--- config.mk ---
export PLATFORM = ihp-sg13g2
export DESIGN_NAME = adder_stream_framer
export DESIGN_NICKNAME = d
export VERILOG_FILES = /design/src/rtl/adder_pkg.sv /design/src/rtl/adder_sync_fifo.sv /design/src/rtl/adder_stream_framer.sv
export SDC_FILE = /design/constraint.sdc
export NUM_CORES = 2
export LEC_CHECK = 0
export BUFFER_PORTS_ARGS = -buffer_cell sg13g2_buf_1
export CORE_MARGIN = 30
export CORE_UTILIZATION = 50
export CTS_BUF_LIST = sg13g2_buf_16
export DETAILED_ROUTE_END_ITERATION = 10
export GPL_ROUTABILITY_DRIVEN = 0
export GPL_TIMING_DRIVEN = 0
export PLACE_DENSITY = 0.7
export SLEW_MARGIN = 30
export SYNTH_ARGS = -nofsm -noshare
export SYNTH_HDL_FRONTEND = slang
export SYNTH_SLANG_ARGS = --single-unit
--- constraint.sdc ---
create_clock -name clk -period 11.1 [get_ports clk]
set_input_delay 2.22 -clock clk [delete_from_list [all_inputs] [get_ports clk]]
set_output_delay 2.22 -clock clk [all_outputs]
set_load 0.02 [all_outputs]
--- src/rtl/adder_pkg.sv ---
// Shared widths, FSM state encoding and output beat payload for the adder stream framer.
package adder_pkg;

    localparam int unsigned DATAW  = 128;
    localparam int unsigned LENW   = 8;
    localparam int unsigned FRAMEW = 16;

    typedef enum logic {
        IDLE   = 1'b0,
        STREAM = 1'b1
    } state_e;

    typedef struct packed {
        logic             last;
        logic [DATAW-1:0] data;
    } beat_t;

endpackage

--- src/rtl/adder_sync_fifo.sv ---
// Synchronous operand FIFO with registered pointers; the extra pointer bit separates full from empty.
module adder_sync_fifo #(
    parameter int unsigned DATAW      = 128,
    parameter int unsigned FIFO_DEPTH = 16
) (
    input  logic             clk,
    input  logic             rst,
    input  logic             push_i,
    input  logic [DATAW-1:0] wdata_i,
    input  logic             pop_i,
    output logic [DATAW-1:0] rdata_o,
    output logic             full_o,
    output logic             empty_o
);

    localparam int unsigned AW = $clog2(FIFO_DEPTH);
    localparam int unsigned PW = AW + 1;

    logic [PW-1:0]    wr_ptr_q, wr_ptr_d;
    logic [PW-1:0]    rd_ptr_q, rd_ptr_d;
    logic [DATAW-1:0] mem_q [FIFO_DEPTH];
    logic             do_push;
    logic             do_pop;

    assign full_o  = (wr_ptr_q[AW] != rd_ptr_q[AW]) && (wr_ptr_q[AW-1:0] == rd_ptr_q[AW-1:0]);
    assign empty_o = (wr_ptr_q == rd_ptr_q);
    assign rdata_o = mem_q[rd_ptr_q[AW-1:0]];

    // A full FIFO refuses pushes even when a pop happens in the same cycle.
    assign do_push = push_i && !full_o;
    assign do_pop  = pop_i && !empty_o;

    always_comb begin
        wr_ptr_d = wr_ptr_q + PW'(do_push);
        rd_ptr_d = rd_ptr_q + PW'(do_pop);
    end

    always_ff @(posedge clk or posedge rst) begin
        if (rst) begin
            wr_ptr_q <= '0;
            rd_ptr_q <= '0;
        end else begin
            wr_ptr_q <= wr_ptr_d;
            rd_ptr_q <= rd_ptr_d;
        end
    end

    always_ff @(posedge clk) begin
        if (do_push) begin
            mem_q[wr_ptr_q[AW-1:0]] <= wdata_i;
        end
    end

endmodule

--- src/rtl/adder_stream_framer.sv ---
// Buffers producer operands and emits them as AXI-Stream beats, marking tlast at the end of
// each frame of frame_len operands (one adder accumulation).
module adder_stream_framer
    import adder_pkg::*;
#(
    parameter int unsigned FIFO_DEPTH = 16
) (
    input  logic              clk,
    input  logic              rst,
    input  logic              in_valid,
    input  logic [DATAW-1:0]  in_data,
    output logic              in_ready,
    input  logic [LENW-1:0]   frame_len,
    output logic              axis_adder_interface_tvalid,
    output logic              axis_adder_interface_tlast,
    output logic [DATAW-1:0]  axis_adder_interface_tdata,
    input  logic              axis_adder_interface_tready,
    output logic [FRAMEW-1:0] frames_sent,
    output logic              busy
);

    logic              fifo_full;
    logic              fifo_empty;
    logic [DATAW-1:0]  fifo_rdata;

    state_e            state_q, state_d;
    logic [LENW-1:0]   len_q, len_d;
    logic [LENW-1:0]   beat_cnt_q, beat_cnt_d;
    beat_t             beat_q, beat_d;
    logic              tvalid_q, tvalid_d;
    logic [FRAMEW-1:0] frames_q, frames_d;

    logic              take;
    logic              frame_end;
    logic              load;
    logic [LENW-1:0]   len_new;

    adder_sync_fifo #(
        .DATAW      (DATAW),
        .FIFO_DEPTH (FIFO_DEPTH)
    ) u_fifo (
        .clk     (clk),
        .rst     (rst),
        .push_i  (in_valid),
        .wdata_i (in_data),
        .pop_i   (load),
        .rdata_o (fifo_rdata),
        .full_o  (fifo_full),
        .empty_o (fifo_empty)
    );

    assign take      = tvalid_q && axis_adder_interface_tready;
    assign frame_end = take && beat_q.last;
    assign load      = !fifo_empty && (!tvalid_q || axis_adder_interface_tready);
    assign len_new   = (frame_len == '0) ? LENW'(1) : frame_len;

    // beat_cnt counts beats already loaded in the current frame.
    always_comb begin
        state_d    = state_q;
        len_d      = len_q;
        beat_cnt_d = beat_cnt_q;
        beat_d     = beat_q;
        tvalid_d   = tvalid_q;
        frames_d   = frames_q;

        if (take) begin
            tvalid_d    = 1'b0;
            beat_d.last = 1'b0;
        end

        if (frame_end) begin
            frames_d   = frames_q + FRAMEW'(1);
            state_d    = IDLE;
            beat_cnt_d = '0;
        end

        // A frame starts from IDLE or right as the previous frame's last beat leaves.
        if (load) begin
            tvalid_d    = 1'b1;
            beat_d.data = fifo_rdata;
            if ((state_q == IDLE) || frame_end) begin
                len_d       = len_new;
                beat_cnt_d  = LENW'(1);
                beat_d.last = (len_new == LENW'(1));
                state_d     = STREAM;
            end else begin
                beat_d.last = (beat_cnt_q == (len_q - LENW'(1)));
                beat_cnt_d  = beat_cnt_q + LENW'(1);
            end
        end
    end

    always_ff @(posedge clk or posedge rst) begin
        if (rst) begin
            state_q    <= IDLE;
            len_q      <= LENW'(1);
            beat_cnt_q <= '0;
            beat_q     <= '0;
            tvalid_q   <= 1'b0;
            frames_q   <= '0;
        end else begin
            state_q    <= state_d;
            len_q      <= len_d;
            beat_cnt_q <= beat_cnt_d;
            beat_q     <= beat_d;
            tvalid_q   <= tvalid_d;
            frames_q   <= frames_d;
        end
    end

    assign in_ready                    = !fifo_full;
    assign axis_adder_interface_tvalid = tvalid_q;
    assign axis_adder_interface_tlast  = beat_q.last;
    assign axis_adder_interface_tdata  = beat_q.data;
    assign frames_sent                 = frames_q;
    assign busy                        = (state_q == STREAM) || !fifo_empty || tvalid_q;

endmodule

; ---- Word level (Yosys, flattened, before mapping)
; Memory sizes are Yosys's and may differ from the RTL's.
; Cells that the tools add are included.
[op_classes]
addsub = 5
n_eq_ne = 5
n_mux = 13
bitwise_logic = 1
reduce_logical = 17
[op_table]
columns = cell, n
row1 = 2-to-1 mux 129 bit, 1
row2 = 2-to-1 mux 8 bit, 4
row3 = "adder 16 x 1 -> 16 bit, second input constant", 1
row4 = adder 5 x 1 -> 5 bit, 2
row5 = "adder 8 x 1 -> 8 bit, second input constant", 1
row6 = "== test 8 x 1 -> 1 bit, second input constant", 1
row7 = == test 8 bit, 1
row8 = zero test 8 bit, 1
row9 = 2-to-1 mux 1 bit, 8
row10 = "subtractor 8 x 1 -> 8 bit, second input constant", 1
row11 = logical AND 1 bit, 6
row12 = == test 5 bit, 1
row13 = == test 4 bit, 1
row14 = logical OR 1 bit, 4
row15 = nonzero test 2 bit, 2
row16 = zero test 1 bit, 3
row17 = AND reduction 2 bit, 1
row18 = inequality test 1 bit, 1
row19 = NOT 1 bit, 1
[word_totals]
ff_bits = 173
ram_bits = 2048
in_bits = 140
wordCells = 51
n_memories = 1
[mem_list]
columns = memory, depth, width, rd, rd_ports_with_merged_regs, wr, line_no
row1 = u_fifo.mem_q, 16, 128, 1, 0, 1, adder_sync_fifo.sv:21  ; logic [DATAW-1:0] mem_q [FIFO_DEPTH];

; ---- Logic depth before layout (Yosys ltp)
[logic_depth]
word_depth = 6
ltp_mapped = 12

; ---- Hierarchy
; From an unflattened synthesis, not the netlist that was laid out.
[unflattened]
hier_cells = 6257
hier_area_um2 = 186164.3
[by_module_without_submodules]
columns = mod, n_inst, cells_per_inst, area_each_um2, seq_area_each_um2
row1 = adder_sync_fifo, 1, 5800, 174149.4, 100819.0
row2 = adder_stream_framer, 1, 457, 12014.8, 7985.2

; ---- Worst setup path after synthesis
; No wires, ideal clock.
[synth_path]
path_kind = input to register
from = input axis_adder_interface_tready
to = register frames_q[14], in the netlist frames_sent[14]
t_arrival_ps = 3111
t_required_ps = 10975
slack_ps = 7864
stages = 9
path_buffers = 4
cell_sequence = buf_1 and3_1 buf_1 nand4_1 buf_1 nor3_1 buf_2 nand4_1 xnor2_1
[synth_via]
elab_chain_len = 2
[synth_rtl]
columns = element, line_no
row1 = start: declaration, adder_stream_framer.sv:17  ; input logic axis_adder_interface_tready,
row2 = logical AND 1 bit, adder_stream_framer.sv:52  ; assign take = tvalid_q && axis_adder_interface_tready;
row3 = logical AND 1 bit, adder_stream_framer.sv:53  ; assign frame_end = take && beat_q.last;
row4 = end signal: assignment, adder_stream_framer.sv:107  ; frames_q <= frames_d;
row5 = end: declaration, adder_stream_framer.sv:31  ; logic [FRAMEW-1:0] frames_q, frames_d;
; Every way passes these cells.
; A chain may end at the register's enable or synchronous reset.

; ---- Worst setup path after layout
[layout_path]
from = register u_fifo.rd_ptr_q[3]
to = output busy
[layout_via]
elab_chain_len = 4
[layout_rtl]
columns = element, line_no
row1 = start: declaration, adder_sync_fifo.sv:20  ; logic [PW-1:0] rd_ptr_q, rd_ptr_d;
row2 = start signal: assignment, adder_sync_fifo.sv:44  ; rd_ptr_q <= rd_ptr_d;
row3 = == test 5 bit, adder_sync_fifo.sv:26  ; assign empty_o = (wr_ptr_q == rd_ptr_q);
row4 = zero test 1 bit, adder_stream_framer.sv:116  ; assign busy = (state_q == STREAM) || !fifo_empty || tvalid_q;
row5 = logical OR 1 bit (2 in series), adder_stream_framer.sv:116
row6 = end: declaration, adder_stream_framer.sv:19  ; output logic busy
; Every way passes these cells.

==> out/qor.yml <==
die_x_um: 670
tightest_slew_ns: 0.749
period_needed_ns: 4.03
drive_gt1_share_pct: 8.70
yosysWarnings: 1
grt_pass1_wl_um: 573000
die_y_um: 670
dp_hpwl_um: 315000
dp.cells: 9000
drc: 0
tritoncts: "built"
worst_setup_path_end_kind: "output pin"
dr.pass1.iters: 5
yosysSeqAreaShare_pct: 58.5
viasPerCell: 6.28
cts_resized: 0
required_ns: 8.88
clock.fmax_mhz: 248
final_cells: 9410
initial_core_util_pct: 50.2
htree_levels: 6
wl_per_cell_um: 43.1
synth_top_area_share_pct: 58.5
grt-ovfl-total: 0
first_global_vias: 64500
maxSlewHeadroom_pct: 70.1
drtIter0Drc: 3186
core_area_mm2: 0.371
rsz0062_at_grt: "no"
place.port_buffers: 158
violations: "max-fanout violations"
cts_setup_buffers: 0
clock-sinks: 2221
antenna_found_initial: 30
fin_tns_setup_ns: 0
status: "finished, violations left"
cts_root_buf: "buf_16"
period_share_pct: 36.3
tap_cells: 0
ios: 288
crit_fanout: 8
maxCapViolCount: 0
clock_latency_ns: 0.46
drv_fanout: 3
r2r_slack_ns: 8.07
nets: 9502
startpoint_type: "flip-flop"
worstPathArrival_ns: 1.81
ys_ff_latch: 2221
synth.top_cells.by_count: "2221 x dfrbpq_1, 2186 x mux2_1, 512 x mux4_1, 338 x buf_1, 255 x a22oi_1"
grt_use_total_pct: 11.3
cts_buffers: 359
syn_to_final_growth_pct: 20.5
dieArea_mm2: 0.449
synth.most_common_cell: "dfrbpq_1"
syn_area_mm2: 0.186
holdBufCountCts: 0
worstSetupPathType: "reg2out"
leakagePower_nw: 11100
ctsLongestPathBuffers: 4
grt_max_degree: 17
clkTransAtPathRegs_ns: 0.02
synth_flop_cell: "dfrbpq_1"
hp-class: "reg2reg"
p_per_area_mw_per_mm2: 153
synth_area_leaders: "dfrbpq_1 58%, mux2_1 21%, mux4_1 10%"
vias: 59100
slew_violations: 0
setup_viol_count_final: 0
syn_inst: 6250
ys_types: 36
clock_skew_ns: 0.0133
report.final.hold_viol_count: 0
wirelength_um: 406000
antenna_left: 0
postSynthAreaPerCell_um2: 29.8
rows: 161
vdd_drop_max_mv: 2.63
synth_largest_area_cell: "dfrbpq_1"
## worst paths after layout
check / startpoint / to / cells after the start
worst max register to register: u_fifo.rd_ptr_q[3]$_DFF_PP0_ / u_fifo.mem_q[11][109]$_DFFE_PP_ / 14
max in group asynchronous: rst / frames_sent[5]$_DFFE_PP0P_ / 7
worst min register to register: frames_sent[15]$_DFFE_PP0P_ / frames_sent[15]$_DFFE_PP0P_ / 1
worst min-delay path: frames_sent[15]$_DFFE_PP0P_ / frames_sent[15]$_DFFE_PP0P_ / 1
worst max-delay path: u_fifo.rd_ptr_q[3]$_DFF_PP0_ / busy / 7
min in group asynchronous: rst / axis_adder_interface_tdata[43]$_DFFE_PP0P_ / 3
## through the flow
step	setup WS, ns	power, mW	cell area [µm²]	utilization [%]	hold WS (ns)
floorplan	5.73	23.7	201000	-	0.298
global placement	3.20	26.0	202000	54.5	0.268
detailed placement	6.75	26.6	206000	55.5	0.283
CTS	6.91	34.4	224000	60.4	0.292
global route	6.84	35.6	224000	60.4	0.308
finish	7.07	34.4	224000	60.5	0.290
## routing by layer
metal   vias to the layer above  global-route usage [%]  wire [µm]
Metal1                    29700                       -          -
Metal2                    28500                    26.7     213000
Metal3                      839                    18.7     184000
Metal4                       25                   0.309       8720
Metal5                        -                       0        163
## state kept, by name, summed over array words and instances, names as in the netlist
register / cells
axis_adder_interface_tlast: 1
u_fifo.rd_ptr_q: 5
axis_adder_interface_tvalid: 1
frames_sent: 16
beat_cnt_q: 8
axis_adder_interface_tdata: 128
state_q: 1
len_q: 8
u_fifo.wr_ptr_q: 5
u_fifo.mem_q: 2048
## layout make-up
| type | instances | area [µm²] |
|---|---|---|
| clock buffers | 401 | 18200 |
| multi-input cells | 3277 | 65000 |
| inverters | 8 | 43.5 |
| clock inverters | 1 | 10.9 |
| repair buffers | 704 | 5110 |
| flip-flops and latches | 2221 | 109000 |
| tie cells | 2048 | 14900 |
| fillers | 16800 | 147000 |
| diodes | 7 | 38.1 |
| plain buffers | 743 | 12200 |
## critical path, stage by stage, from the launching register on
cell and delay, ns:
dfrbpq_1 0.22, buf_16 0.10, buf_1 0.26, xnor2_1 0.18
and4_1 0.21, buf_8 0.11, nand4_1 0.12, buf_1 0.15
## cell usage in the layout (no fill, tap or decap), types with 2 or more instances in the layout
cell / count
dfrbpq_1: 2221
mux2_1: 2186
tiehi: 2048
buf_1: 1042
buf_16: 526
mux4_1: 512
a22oi_1: 255
buf_2: 152
nand2_1: 150
buf_8: 96
buf_4: 32
xnor2_1: 27
nand3_1: 17
nand4_1: 15
nor2b_1: 13
a21oi_1: 13
o21ai_1: 13
nor2_1: 10
xor2_1: 10
nor3_1: 10
inv_1: 8
antennanp: 7
nand2b_1: 7
and3_2: 7
and4_1: 6
and2_1: 4
nand3b_1: 4
and3_1: 3
nor4_1: 3
a21o_1: 2
a221oi_1: 2
or3_1: 2
nor4_2: 2
## cell families (layout without fill, tap and decap cells)
family | after synthesis | in the layout | share of synthesized area, %
mux | 2698 | 2698 | 31.8
flops | 2221 | 2221 | 58.5
buf+inv | 751 | 1857 | 6.60
compound gates | 286 | 286 | 1.65
simple gates | 256 | 256 | 1.18
xor+xnor | 37 | 37 | 0.289
other cells | 1 | 2055 | 0.00390
## power breakdown
group | internal (mW) | total [mW] | switching, mW
logic | 5.35 | 9.25 | 3.89
clock network | 5.25 | 7.83 | 2.56
registers | 16.0 | 17.3 | 1.29
total | 26.6 | 34.4 | 7.75
No activity file was read; power rests on OpenSTA's default activity.
